### config.mk
export PLATFORM = ihp-sg13g2
export DESIGN_NAME = mb_xfer_seq
export DESIGN_NICKNAME = d
export VERILOG_FILES = /design/src/rtl/mb_xfer_pkg.sv /design/src/rtl/mb_xfer_seq.sv
export SDC_FILE = /design/constraint.sdc
export NUM_CORES = 1
export LEC_CHECK = 0
export BUFFER_PORTS_ARGS = -buffer_cell sg13g2_buf_2
export CAP_MARGIN = 20
export CORE_MARGIN = 20
export CORE_UTILIZATION = 40
export DETAILED_ROUTE_END_ITERATION = 10
export PLACE_DENSITY_LB_ADDON = 0.12
export SYNTH_ARGS = -nofsm -noshare
export SYNTH_HDL_FRONTEND = slang
export SYNTH_SLANG_ARGS = --single-unit
### constraint.sdc
create_clock -name clk -period 2.8 [get_ports clk]
set_input_delay 0.42 -clock clk [delete_from_list [all_inputs] [get_ports clk]]
set_output_delay 0.42 -clock clk [all_outputs]
set_load 0.01 [all_outputs]
### src/rtl/mb_xfer_pkg.sv
// Shared types for the Massbus drive-side transfer sequencer.
package mb_xfer_pkg;

    localparam int DEF_WORDS = 128;

    typedef enum logic [1:0] {
        FN_READ,
        FN_WRITE,
        FN_WCHK,
        FN_NOP
    } xfer_func_t;

    typedef enum logic [2:0] {
        IDLE,
        FETCH,
        LATCH,
        REQ,
        STEP,
        CHECK,
        DONE
    } xfer_state_t;

endpackage

### src/rtl/mb_xfer_seq.sv
// Moves one sector of 36-bit words between the drive's buffer and the RH11
// over the mbREQO/mbACKI handshake, pulsing word-count and bus-address steps.
//
// state | meaning
// IDLE  | waiting for start
// FETCH | buffer read strobe for buf_addr
// LATCH | capture buffer word (READ: mbDATAO, WCHK: compare register)
// REQ   | mbREQO held until mbACKI
// STEP  | mbINCWC + mbINCBA/mbDECBA (+ mbWCE) pulses, buffer write for WRITE
// CHECK | sample mbWCZ and end of sector, advance or finish
// DONE  | immediate completion (word count already zero or no-op function)
module mb_xfer_seq
    import mb_xfer_pkg::*;
#(
    parameter int WORDS = DEF_WORDS,
    parameter int AW    = $clog2(WORDS)
) (
    input  logic          clk,
    input  logic          rst,
    input  logic          start,
    input  logic [1:0]    func,
    input  logic          rev,
    input  logic          abort,
    output logic [AW-1:0] buf_addr,
    output logic          buf_rd,
    input  logic [35:0]   buf_rdata,
    output logic          buf_wr,
    output logic [35:0]   buf_wdata,
    output logic          mbREQO,
    input  logic          mbACKI,
    output logic [35:0]   mbDATAO,
    input  logic [35:0]   mbDATAI,
    input  logic          mbWCZ,
    output logic          mbINCWC,
    output logic          mbINCBA,
    output logic          mbDECBA,
    output logic          mbWCE,
    output logic          mbNPRO,
    output logic          busy,
    output logic          sect_done,
    output logic          xfer_done
);

    xfer_state_t   state_q;
    xfer_func_t    func_q;
    logic          rev_q;
    logic          wce_seen_q;
    logic [AW-1:0] addr_q;
    logic [35:0]   dato_q;
    logic [35:0]   cmp_q;
    logic [35:0]   wdata_q;
    logic          rd_q, wr_q, req_q;
    logic          incwc_q, incba_q, decba_q, wce_q;
    logic          busy_q, npro_q, sdone_q, xdone_q;
    logic          last_word;

    assign last_word = (addr_q == AW'(WORDS - 1));

    // Completion pulses are registered out of CHECK/DONE, so they show up
    // in the first IDLE cycle together with busy dropping.
    always_ff @(posedge clk or negedge rst) begin
        if (!rst) begin
            state_q    <= IDLE;
            func_q     <= FN_READ;
            rev_q      <= 1'b0;
            wce_seen_q <= 1'b0;
            addr_q     <= '0;
            dato_q     <= '0;
            cmp_q      <= '0;
            wdata_q    <= '0;
            rd_q       <= 1'b0;
            wr_q       <= 1'b0;
            req_q      <= 1'b0;
            incwc_q    <= 1'b0;
            incba_q    <= 1'b0;
            decba_q    <= 1'b0;
            wce_q      <= 1'b0;
            busy_q     <= 1'b0;
            npro_q     <= 1'b0;
            sdone_q    <= 1'b0;
            xdone_q    <= 1'b0;
        end else begin
            rd_q    <= 1'b0;
            wr_q    <= 1'b0;
            incwc_q <= 1'b0;
            incba_q <= 1'b0;
            decba_q <= 1'b0;
            wce_q   <= 1'b0;
            sdone_q <= 1'b0;
            xdone_q <= 1'b0;
            if (abort) begin
                state_q    <= IDLE;
                req_q      <= 1'b0;
                busy_q     <= 1'b0;
                npro_q     <= 1'b0;
                wce_seen_q <= 1'b0;
                addr_q     <= '0;
                dato_q     <= '0;
                wdata_q    <= '0;
            end else begin
                case (state_q)
                    IDLE: begin
                        if (start) begin
                            addr_q     <= '0;
                            func_q     <= xfer_func_t'(func);
                            rev_q      <= rev;
                            wce_seen_q <= 1'b0;
                            busy_q     <= 1'b0 | 1'b1;
                            npro_q     <= 1'b1;
                            if (mbWCZ || func == FN_NOP) begin
                                state_q <= DONE;
                            end else if (func == FN_WRITE) begin
                                state_q <= REQ;
                                req_q   <= 1'b1;
                            end else begin
                                state_q <= FETCH;
                                rd_q    <= 1'b1;
                            end
                        end
                    end
                    FETCH: state_q <= LATCH;
                    LATCH: begin
                        if (func_q == FN_READ) dato_q <= buf_rdata;
                        if (func_q == FN_WCHK) cmp_q  <= buf_rdata;
                        req_q   <= 1'b1;
                        state_q <= REQ;
                    end
                    REQ: begin
                        if (mbACKI) begin
                            req_q   <= 1'b0;
                            incwc_q <= 1'b1;
                            incba_q <= ~rev_q;
                            decba_q <= rev_q;
                            if (func_q == FN_WRITE) begin
                                wr_q    <= 1'b1;
                                wdata_q <= mbDATAI;
                            end
                            if (func_q == FN_WCHK && cmp_q != mbDATAI) begin
                                wce_q      <= 1'b1;
                                wce_seen_q <= 1'b1;
                            end
                            state_q <= STEP;
                        end
                    end
                    STEP: state_q <= CHECK;
                    CHECK: begin
                        if (mbWCZ || wce_seen_q || last_word) begin
                            xdone_q <= mbWCZ | wce_seen_q;
                            sdone_q <= last_word;
                            busy_q  <= 1'b0;
                            npro_q  <= 1'b0;
                            state_q <= IDLE;
                        end else begin
                            addr_q <= addr_q + AW'(1);
                            if (func_q == FN_WRITE) begin
                                req_q   <= 1'b1;
                                state_q <= REQ;
                            end else begin
                                rd_q    <= 1'b1;
                                state_q <= FETCH;
                            end
                        end
                    end
                    DONE: begin
                        xdone_q <= 1'b1;
                        busy_q  <= 1'b0;
                        npro_q  <= 1'b0;
                        state_q <= IDLE;
                    end
                    default: state_q <= IDLE;
                endcase
            end
        end
    end

    assign buf_addr  = addr_q;
    assign buf_rd    = rd_q;
    assign buf_wr    = wr_q;
    assign buf_wdata = wdata_q;
    assign mbREQO    = req_q;
    assign mbDATAO   = dato_q;
    assign mbINCWC   = incwc_q;
    assign mbINCBA   = incba_q;
    assign mbDECBA   = decba_q;
    assign mbWCE     = wce_q;
    assign mbNPRO    = npro_q;
    assign busy      = busy_q;
    assign sect_done = sdone_q;
    assign xfer_done = xdone_q;

endmodule

==> flow_metrics.tcl, run 1 <==
set metrics [dict create \
    run_status "finished with violations" \
    violations "max-fanout violations" \
    hold_class "primary input to register" \
    insertedDiodeCount 0 \
    power.internal_mw 5.274 \
    wire_length_of_the_first_global_routing_pass_mm 38.43 \
    drcViolationCount 0 \
    wire_per_inst_um 31.98 \
    hold_viol 0 \
    final_antenna_net_count 0 \
    layout_min_cycle_time_ns 1.657 \
    path_max_fanout 8 \
    power.share.sequential_pct 49.9 \
    max-cap-violations 0 \
    post_synth_inst_count 551 \
    clock_skew_ns 0.005829 \
    slew_headroom_pct 73.63 \
    max_fanout_violation_count 1 \
    grt_pass1_vias 5263 \
    clock_path_buffers 3 \
    die_h_um 203.7 \
    power_density_nw_per_um2 476.9 \
    flow.area_growth_from_synthesis_pct 28.69 \
    critical-path-top-delay-family "simple AND/OR/NAND/NOR gates" \
    fmaxAchievable_mhz 603.6 \
    well_tap_count 0 \
    later_pin_clock_latency_in_the_skew_report_ns 0.37 \
    vdd_ir_drop_max_mv 5.319 \
    yosysWarningCount 1 \
    layout_cells_excl_fill 798 \
    coreArea_um2 25910 \
    switching_share_pct 19.86 \
    detailedRoute.firstIterationViolations 229 \
    portion_of_synthesized_cell_area_occupied_by_the_leading_cell_type_pct 60.30 \
    tritoncts_clock_tree "built" \
    drt-vias-per-instance 5.920 \
    placed_cells 745 \
    cts-resized-gates 0 \
    ys_seq_area_share_pct 60.30 \
    grt_max_degree 17 \
    critPathMaxStageDelay_ns 0.52 \
    post_synth_num_cell_types 32 \
    synthesis.area_um2 10720 \
    gp_congestion 0.5575 \
    mappedNetlistNets 632 \
    number_of_antenna_violations_at_the_first_check_in_global_routing 0 \
    effective_utilization_at_floorplan_pct 41.39 \
    synth_top_area_cell "dfrbpq_1" \
    crit_chain "nor2b_2 > nand2_1 > nor3_1 > buf_8 > buf_1 > a22oi_1 > inv_1" \
    ys_top_cells_by_area "dfrbpq_1, mux2_1, nand2_1, a22oi_1, xor2_1" \
    layout-drive-gt1-share_pct 28.57 \
    finish.net_count 877 \
    most_common_library_cells_after_synthesis "dfrbpq_1, inv_1, nand2_1" \
    worst-setup-path-type "register to register" \
    all_layer_gr_usage_pct 8.286 \
    design.portCount 171 \
    cts_num_sinks 132 \
    p_comb_share_pct 13.9 \
    router_iterations_before_antenna_repair 4 \
    timing.critical_path.required_ns 3.05 \
    dpl.hpwl_mm 20.48 \
    p_sw_mw 1.307 \
    cts_made_buffers 49 \
    startpoint_types "register" \
    clkSlewWorstSetupHoldPaths_ns 0.03 \
    vias 4724 \
    cts_root_buf "buf_8" \
    postRouteWirelength_mm 25.52 \
    cell_with_the_most_instances_after_synthesis "dfrbpq_1" \
    grt-ovfl-total 0 \
    post-cts-setup-buffer-count 0 \
    postCtsHoldBufs 0 \
    tns_ns 0 \
    critPathSlowestCell "nor3_1" \
    die-area_um2 41510 \
    setup_repair_after_global_routing_missed_its_margin "false" \
    tightestPinTransition_ns 0.6611 \
    die_width_um 203.7 \
    dominantRegCellSynth "dfrbpq_1" \
    power_leakage_nw 856.6 \
    arrival_time_of_the_worst_setup_path_ns 1.90 \
    setup-violations-final 0 \
    synth.ff_latch_count 132 \
    finalCritPeriodShare_pct 59.17 \
    postSynthAreaPerCell_um2 19.46 \
    slew_viol_final 0 \
    clock_share_of_power_pct 36.2 \
    worstPathBufferInverterCount 3 \
    core.rowCount 42 \
    crit_path_end_kind "register" \
    htree_num_levels 5 \
    io_buffer_count 170 \
]
## power by group through the flow
| stage | registers, mW | logic, mW | clock network (mW) |
|---|---|---|---|
| 5_1_grt | 3.32 | 1.01 | 2.51 |
| 6_report | 3.28 | 0.916 | 2.38 |
| 3_3_place_gp | 3.31 | 0.910 | 0 |
| 2_1_floorplan | 3.29 | 0.602 | 0 |
| 4_1_cts | 3.29 | 0.923 | 2.40 |
| 3_5_place_dp | 3.31 | 0.918 | 0 |
## registers in the layout (all words and copies together), names as in the netlist, 2 cells and up
signal,count
buf_wdata,36
cmp_q,36
mbDATAO,36
buf_addr,7
state_q,3
func_q,2
## cells by family (layout without fill, tap and decap cells)
group	count (synthesis)	in the layout	share of synthesized area, %
flip-flops	132	132	60.30
AND/OR/NAND/NOR	131	131	10.54
AO/OA/AOI/OAI	113	113	10.34
buffers and inverters	100	347	7.343
multiplexers	39	39	6.599
XOR/XNOR	36	36	4.873
## final timing paths
path	startpoint	end	slack, ns	cells after the start
worst max-delay path	state_q[2]$_DFFE_PN0P_	mbDATAO[7]$_DFFE_PN0P_	1.14	7
worst min-delay path	mbDATAI[14]	buf_wdata[14]$_DFFE_PN0P_	0.23	3
worst max register to register	state_q[2]$_DFFE_PN0P_	mbDATAO[7]$_DFFE_PN0P_	1.14	7
worst min register to register	rev_q$_DFFE_PN0P_	mbINCBA$_DFF_PN0_	0.27	1
max in group asynchronous	rst	mbDATAO[6]$_DFFE_PN0P_	1.72	5
min in group asynchronous	rst	buf_wdata[29]$_DFFE_PN0P_	0.28	1
## metal layers
metal | wire (um) | up-vias | share of wire [%] | track usage, %
Metal4 | 303 | 0 | 1.2 | 0.09529
Metal5 | 0 | - | 0 | 0
Metal2 | 12440 | 2219 | 49 | 18.58
Metal1 | - | 2451 | - | -
Metal3 | 12780 | 54 | 50 | 14.83
## area by class of cell
type | count | area [um2]
inverters | 68 | 370.1
clock buffers | 49 | 1504
repair buffers | 226 | 1969
fillers | 1429 | 12110
flip-flops and latches | 132 | 6467
clock inverters | 4 | 21.77
multi-input cells | 319 | 3471
## per-stage QoR
step / area, um2 / setup WS [ns] / hold slack [ns] / util (%) / power, mW
after global routing: 13800 / 0.9740 / 0.2014 / 53.27 / 6.835
final: 13800 / 1.143 / 0.2296 / 53.27 / 6.582
after floorplan: 10720 / 1.585 / 0.2435 / - / 3.887
after detailed placement: 12280 / 0.8427 / 0.2631 / 47.38 / 4.225
after global placement: 12280 / 0.9004 / 0.2605 / 47.38 / 4.215
after CTS: 13800 / 1.133 / 0.2022 / 53.27 / 6.618
## worst register-to-register path, stage delays in order, from the launching register on
cell and delay, ns:
dfrbpq_1 0.22, nor2b_2 0.14, nand2_1 0.09, nor3_1 0.52, buf_8 0.23, buf_1 0.18, a22oi_1 0.10, inv_1 0.04
## layout by cell type (no fill, tap or decap)
cell / n
a221oi_1: 2
nand3b_1: 4
mux2_1: 39
nand4_1: 4
xnor2_1: 8
buf_1: 53
buf_16: 16
or2_2: 1
and3_1: 1
xor2_1: 28
nor4_2: 1
dfrbpq_1: 132
nor2b_2: 2
or2_1: 2
nand2_2: 1
nand3_1: 6
inv_1: 72
a21oi_1: 37
a22oi_1: 41
nand2_1: 64
buf_2: 172
and2_1: 4
nor3_2: 1
o21ai_1: 33
nor2_1: 11
nor3_1: 8
nand2b_1: 4
nor2b_1: 6
nor4_1: 10
or3_1: 1
buf_8: 34
Power figures use the tool's default switching activity.
==> run 2: changes to the inputs <==
Clock period 2.8 ns to 1.41 ns, I/O delays scaled along.
==> run 2 against run 1 <==
The flow still finishes with violations (max-fanout violations). Flip-flop and latch count unchanged. Sequential power up 99%. Cell area up 2.1%. Utilization up 1.1 points. First-iteration DRC count down 13%. Die area unchanged. Sequential share of layout area down 0.95 points.
==> flow_metrics.tcl, run 2 (synthesized netlist as in run 1, its figures left out) <==
set metrics [dict create \
    layout_min_cycle_time_ns 1.284 \
    htree_num_levels 5 \
    worst-setup-path-type "primary input to register" \
    cts_num_sinks 132 \
    critPathMaxStageDelay_ns 0.37 \
    hold-worst-slack_ns 0.02077 \
    core.rowCount 42 \
    grt_max_degree 17 \
    coreArea_um2 25910 \
    insertedDiodeCount 0 \
    tritoncts_clock_tree "built" \
    router_iterations_before_antenna_repair 4 \
    setup-violations-final 0 \
    violations "max-fanout violations" \
    design.portCount 171 \
    final_cell_area_um2 14090 \
    clock_path_buffers 3 \
    max_fanout_violation_count 1 \
    all_layer_gr_usage_pct 8.312 \
    vias 4815 \
    arrival_time_of_the_worst_setup_path_ns 1.52 \
    crit_path_end_kind "register" \
    gp_congestion 0.5623 \
    flow.area_growth_from_synthesis_pct 31.37 \
    clkSlewWorstSetupHoldPaths_ns 0.03 \
    critPathSlowestCell "dlygate4sd3_1" \
    run_status "finished with violations" \
    tns_ns 0 \
    die_width_um 203.7 \
    die-area_um2 41510 \
    worstPathBufferInverterCount 2 \
    dpl.hpwl_mm 20.70 \
    ff_latch_area_um2 6467 \
    postRouteWirelength_mm 25.85 \
    drt-vias-per-instance 5.886 \
    layout-drive-gt1-share_pct 29.95 \
    slew_viol_final 0 \
    fmaxAchievable_mhz 778.9 \
    most_frequent_cells_in_the_layout "buf_2, dfrbpq_1, inv_1, nand2_1, buf_1" \
    cts_made_buffers 49 \
    wire_length_of_the_first_global_routing_pass_mm 38.46 \
    cts_root_buf "buf_8" \
    placed_cell_area_um2 12490 \
    later_pin_clock_latency_in_the_skew_report_ns 0.37 \
    max-cap-violations 0 \
    io_buffer_count 170 \
    slew_headroom_pct 84.88 \
    tightestPinTransition_ns 0.3792 \
    final.fill_count 1395 \
    startpoint_types "primary input" \
    grt-ovfl-total 0 \
    hold_viol 0 \
    cell_seen_most_often_among_critical_path_stages "nor4_1" \
    hold_class "primary input to register" \
    effective_utilization_at_floorplan_pct 41.39 \
    clock_skew_ns 0.006130 \
    post-layout-total-power_mw 13.15 \
    wire_per_inst_um 31.61 \
    power_leakage_nw 847.1 \
    path_max_fanout 2 \
    timing.critical_path.required_ns 1.65 \
    die_h_um 203.7 \
    well_tap_count 0 \
    detailedRoute.firstIterationViolations 200 \
    final_common_cell "buf_2" \
    number_of_antenna_violations_at_the_first_check_in_global_routing 0 \
    drcViolationCount 0 \
    final_antenna_net_count 0 \
    grt_pass1_vias 5342 \
    power_density_nw_per_um2 933.5 \
    finalCritPeriodShare_pct 91.06 \
    vdd_ir_drop_max_mv 19.01 \
    post-cts-setup-buffer-count 0 \
    critical-path-top-delay-family "simple AND/OR/NAND/NOR gates" \
    finish.net_count 897 \
    crit_chain "dlygate4sd3_1 > buf_2 > xor2_1 > nor4_1 > nand4_1 > nor4_1 > a21oi_1" \
    multi_input_comb_area_um2 3478 \
    setup_repair_after_global_routing_missed_its_margin "false" \
]
[run 2: changes by cell type in the layout (fill, tap and decap cells not counted), sizes merged]
cell,previous run,this run
buf,275,291
dlygate4sd3,0,4
[run 2: final cells by class]
cell class                      instances  share of cell area [%]
Sequential cell                       132                   45.90
Clock buffer                           49                   10.68
Inverter                               68                   2.627
Clock inverter                          4                  0.1545
Timing Repair Buffer                  246                   15.96
Multi-Input combinational cell        319                   24.69
[run 2: what timing repair did]
item,CTS,global route
hold buffers,3,1
resized for setup,0,1
endpoints found under the setup margin,0,5
hold endpoints to repair,3,1
[run 2: worst paths after layout]
kind	startpoint	endpoint	slack, ns	cells after the start
worst min-delay path	mbDATAI[0]	buf_wdata[0]$_DFFE_PN0P_	0.02	3
worst min register to register	rev_q$_DFFE_PN0P_	mbINCBA$_DFF_PN0_	0.26	1
worst max register to register	func_q[0]$_DFFE_PN0P_	buf_wdata[22]$_DFFE_PN0P_	0.14	5
min in group asynchronous	rst	mbDATAO[30]$_DFFE_PN0P_	0.04	1
worst max-delay path	mbDATAI[11]	wce_seen_q$_DFFE_PN0P_	0.13	7
max in group asynchronous	rst	buf_wdata[3]$_DFFE_PN0P_	0.79	4
[run 2: report_power, final]
part / switching, mW / total (mW) / internal [mW]
registers: 0.349 / 6.54 / 6.19
clock network: 1.38 / 4.74 / 3.37
logic: 0.910 / 1.87 / 0.958
[run 2: layer usage]
layer | routed length [um] | track usage [%] | part of all wire, % | vias up
Metal3 | 12750 | 14.67 | 49 | 69
Metal4 | 399 | 0.2118 | 1.5 | 0
Metal5 | 0 | 0 | 0 | -
Metal2 | 12710 | 18.79 | 49 | 2253
Metal1 | - | - | - | 2493
[run 2: stage by stage]
stage                     utilization (%)  std cells  setup WS, ns
after floorplan                         -        551        0.3076
after global placement              48.21        761        0.1206
after detailed placement            48.21        761       0.05877
after CTS                           54.29        817        0.1031
after global routing                54.38        818       0.02544
final                               54.38        818        0.1261
[run 2: tightest hold or removal path, stage by stage]
cell and delay [ns]:
buf_2 0.07, nand2_1 0.03, o21ai_1 0.04
==> run 3: changes to the inputs <==
Settings changed: RECOVER_POWER set to 50.
==> run 3 against run 2 <==
The run still ends with max-fanout violations unresolved. Flip-flop and latch count unchanged. Count of clock-buffer cells in the layout unchanged. Power down 0.31%. Register-to-register slack about the same. Global-route usage unchanged. Via count up 0.37%. Die area unchanged. Non-clock buffer count unchanged. Largest cell class unchanged.
==> flow_metrics.tcl, run 3 (synthesized netlist as in run 1, its figures left out) <==
set metrics [dict create \
    run_status "finished with violations" \
    violations "max-fanout violations" \
    power_leakage_nw 846.1 \
    layout_min_cycle_time_ns 1.289 \
    die_h_um 203.7 \
    max-cap-violations 0 \
    die-area_um2 41510 \
    all_layer_gr_usage_pct 8.312 \
    cts_root_buf "buf_8" \
    vdd_ir_drop_max_mv 18.97 \
    final_antenna_net_count 0 \
    tightestPinTransition_ns 0.3744 \
    coreArea_um2 25910 \
    timing.critical_path.required_ns 1.65 \
    flow.area_growth_from_synthesis_pct 30.15 \
    gp_congestion 0.5623 \
    layout-drive-gt1-share_pct 23.11 \
    clock_skew_ns 0.005874 \
    power_density_nw_per_um2 939.3 \
    number_of_antenna_violations_at_the_first_check_in_global_routing 0 \
    tns_ns 0 \
    tritoncts_clock_tree "built" \
    die_width_um 203.7 \
    wire_per_inst_um 31.51 \
    later_pin_clock_latency_in_the_skew_report_ns 0.37 \
    worst-setup-path-type "primary input to register" \
    post-cts-setup-buffer-count 0 \
    design.portCount 171 \
    detail_route.wirelength.metal2_mm 12.60 \
    path_max_fanout 2 \
    cts_num_sinks 132 \
    core.rowCount 42 \
    detailedRoute.firstIterationViolations 190 \
    grt_pass1_vias 5342 \
    hold_class "primary input to register" \
    clkSlewWorstSetupHoldPaths_ns 0.03 \
    vias 4833 \
    slew_viol_final 0 \
    crit_path_end_kind "register" \
    final_cell_area_um2 13960 \
    effective_utilization_at_floorplan_pct 41.39 \
    htree_num_levels 5 \
    wire_length_of_the_first_global_routing_pass_mm 38.46 \
    route.metal4.wl_um 446 \
    drt-vias-per-instance 5.908 \
    arrival_time_of_the_worst_setup_path_ns 1.53 \
    final.fill_count 1423 \
    finish.net_count 897 \
    router_iterations_before_antenna_repair 4 \
    hold_viol 0 \
    max_fanout_violation_count 1 \
    fmaxAchievable_mhz 775.9 \
    insertedDiodeCount 0 \
    finalCritPeriodShare_pct 91.41 \
    placed_cell_area_um2 12490 \
    ff_latch_area_um2 6467 \
    most_frequent_cells_in_the_layout "dfrbpq_1, buf_2, buf_1, inv_1, nand2_1" \
    postRouteWirelength_mm 25.78 \
    dpl.hpwl_mm 20.70 \
    grt-ovfl-total 0 \
    multi_input_comb_area_um2 3478 \
    metal3_length_mm 12.73 \
    utilization_pct 53.87 \
    well_tap_count 0 \
    grt_max_degree 17 \
    setup-violations-final 0 \
    setup_repair_after_global_routing_missed_its_margin "false" \
    cts_made_buffers 49 \
    drcViolationCount 0 \
    slew_headroom_pct 85.07 \
    clock_path_buffers 3 \
    startpoint_types "primary input" \
    io_buffer_count 170 \
    final_common_cell "dfrbpq_1" \
]
## run 3: cell count changes in the layout (fill, tap and decap cells not counted)
cell,before,now
buf_8,38,36
buf_2,182,128
buf_1,53,109
## run 3: final timing paths
path	startpoint	end	slack, ns	cells after the start
worst max-delay path	mbDATAI[11]	wce_seen_q$_DFFE_PN0P_	0.12	7
worst min-delay path	mbDATAI[9]	buf_wdata[9]$_DFFE_PN0P_	0.02	3
worst max register to register	func_q[0]$_DFFE_PN0P_	buf_wdata[22]$_DFFE_PN0P_	0.14	5
worst min register to register	rev_q$_DFFE_PN0P_	mbINCBA$_DFF_PN0_	0.26	1
max in group asynchronous	rst	mbDATAO[13]$_DFFE_PN0P_	0.59	4
min in group asynchronous	rst	mbDATAO[30]$_DFFE_PN0P_	0.04	1
## run 3: critical path: stages
cell,delay (ns)
dlygate4sd3_1,0.37
buf_2,0.09
xor2_1,0.10
nor4_1,0.20
nand4_1,0.17
nor4_1,0.26
a21oi_1,0.12
## run 3: final cells by class
| cell class | count | area share [%] |
|---|---|---|
| Sequential cell | 132 | 46.33 |
| Inverter | 68 | 2.652 |
| Timing Repair Buffer | 246 | 15.17 |
| Clock buffer | 49 | 10.78 |
| Clock inverter | 4 | 0.1560 |
| Multi-Input combinational cell | 319 | 24.92 |
## run 3: timing repair
action                     CTS  global route
hold endpoints to repair     3             1
setup endpoints to repair    0             5
resized for setup            0             1
hold buffers                 3             1
## run 3: power by group
group	internal [mW]	switching [mW]	total (mW)
clock network	3.36	1.37	4.73
registers	6.19	0.348	6.54
logic	0.928	0.910	1.84
total	10.5	2.63	13.1
## run 3: metrics by stage
| step | setup WS (ns) | hold WS (ns) | total power, mW | instances |
|---|---|---|---|---|
| after floorplan | 0.3076 | 0.2435 | 7.719 | 551 |
| after global placement | 0.1206 | 0.2673 | 8.428 | 761 |
| after detailed placement | 0.05877 | 0.2608 | 8.458 | 761 |
| after CTS | 0.1031 | 0.001844 | 13.22 | 817 |
| after global routing | 0.02544 | 0.005470 | 13.61 | 818 |
| final | 0.1211 | 0.02047 | 13.11 | 818 |
## run 3: routing by layer
metal | share of wire [%] | vias up | global-route usage, %
Metal5 | 0 | - | 0
Metal4 | 1.7 | 0 | 0.2118
Metal3 | 49 | 73 | 14.67
Metal2 | 49 | 2262 | 18.79
Metal1 | - | 2498 | -
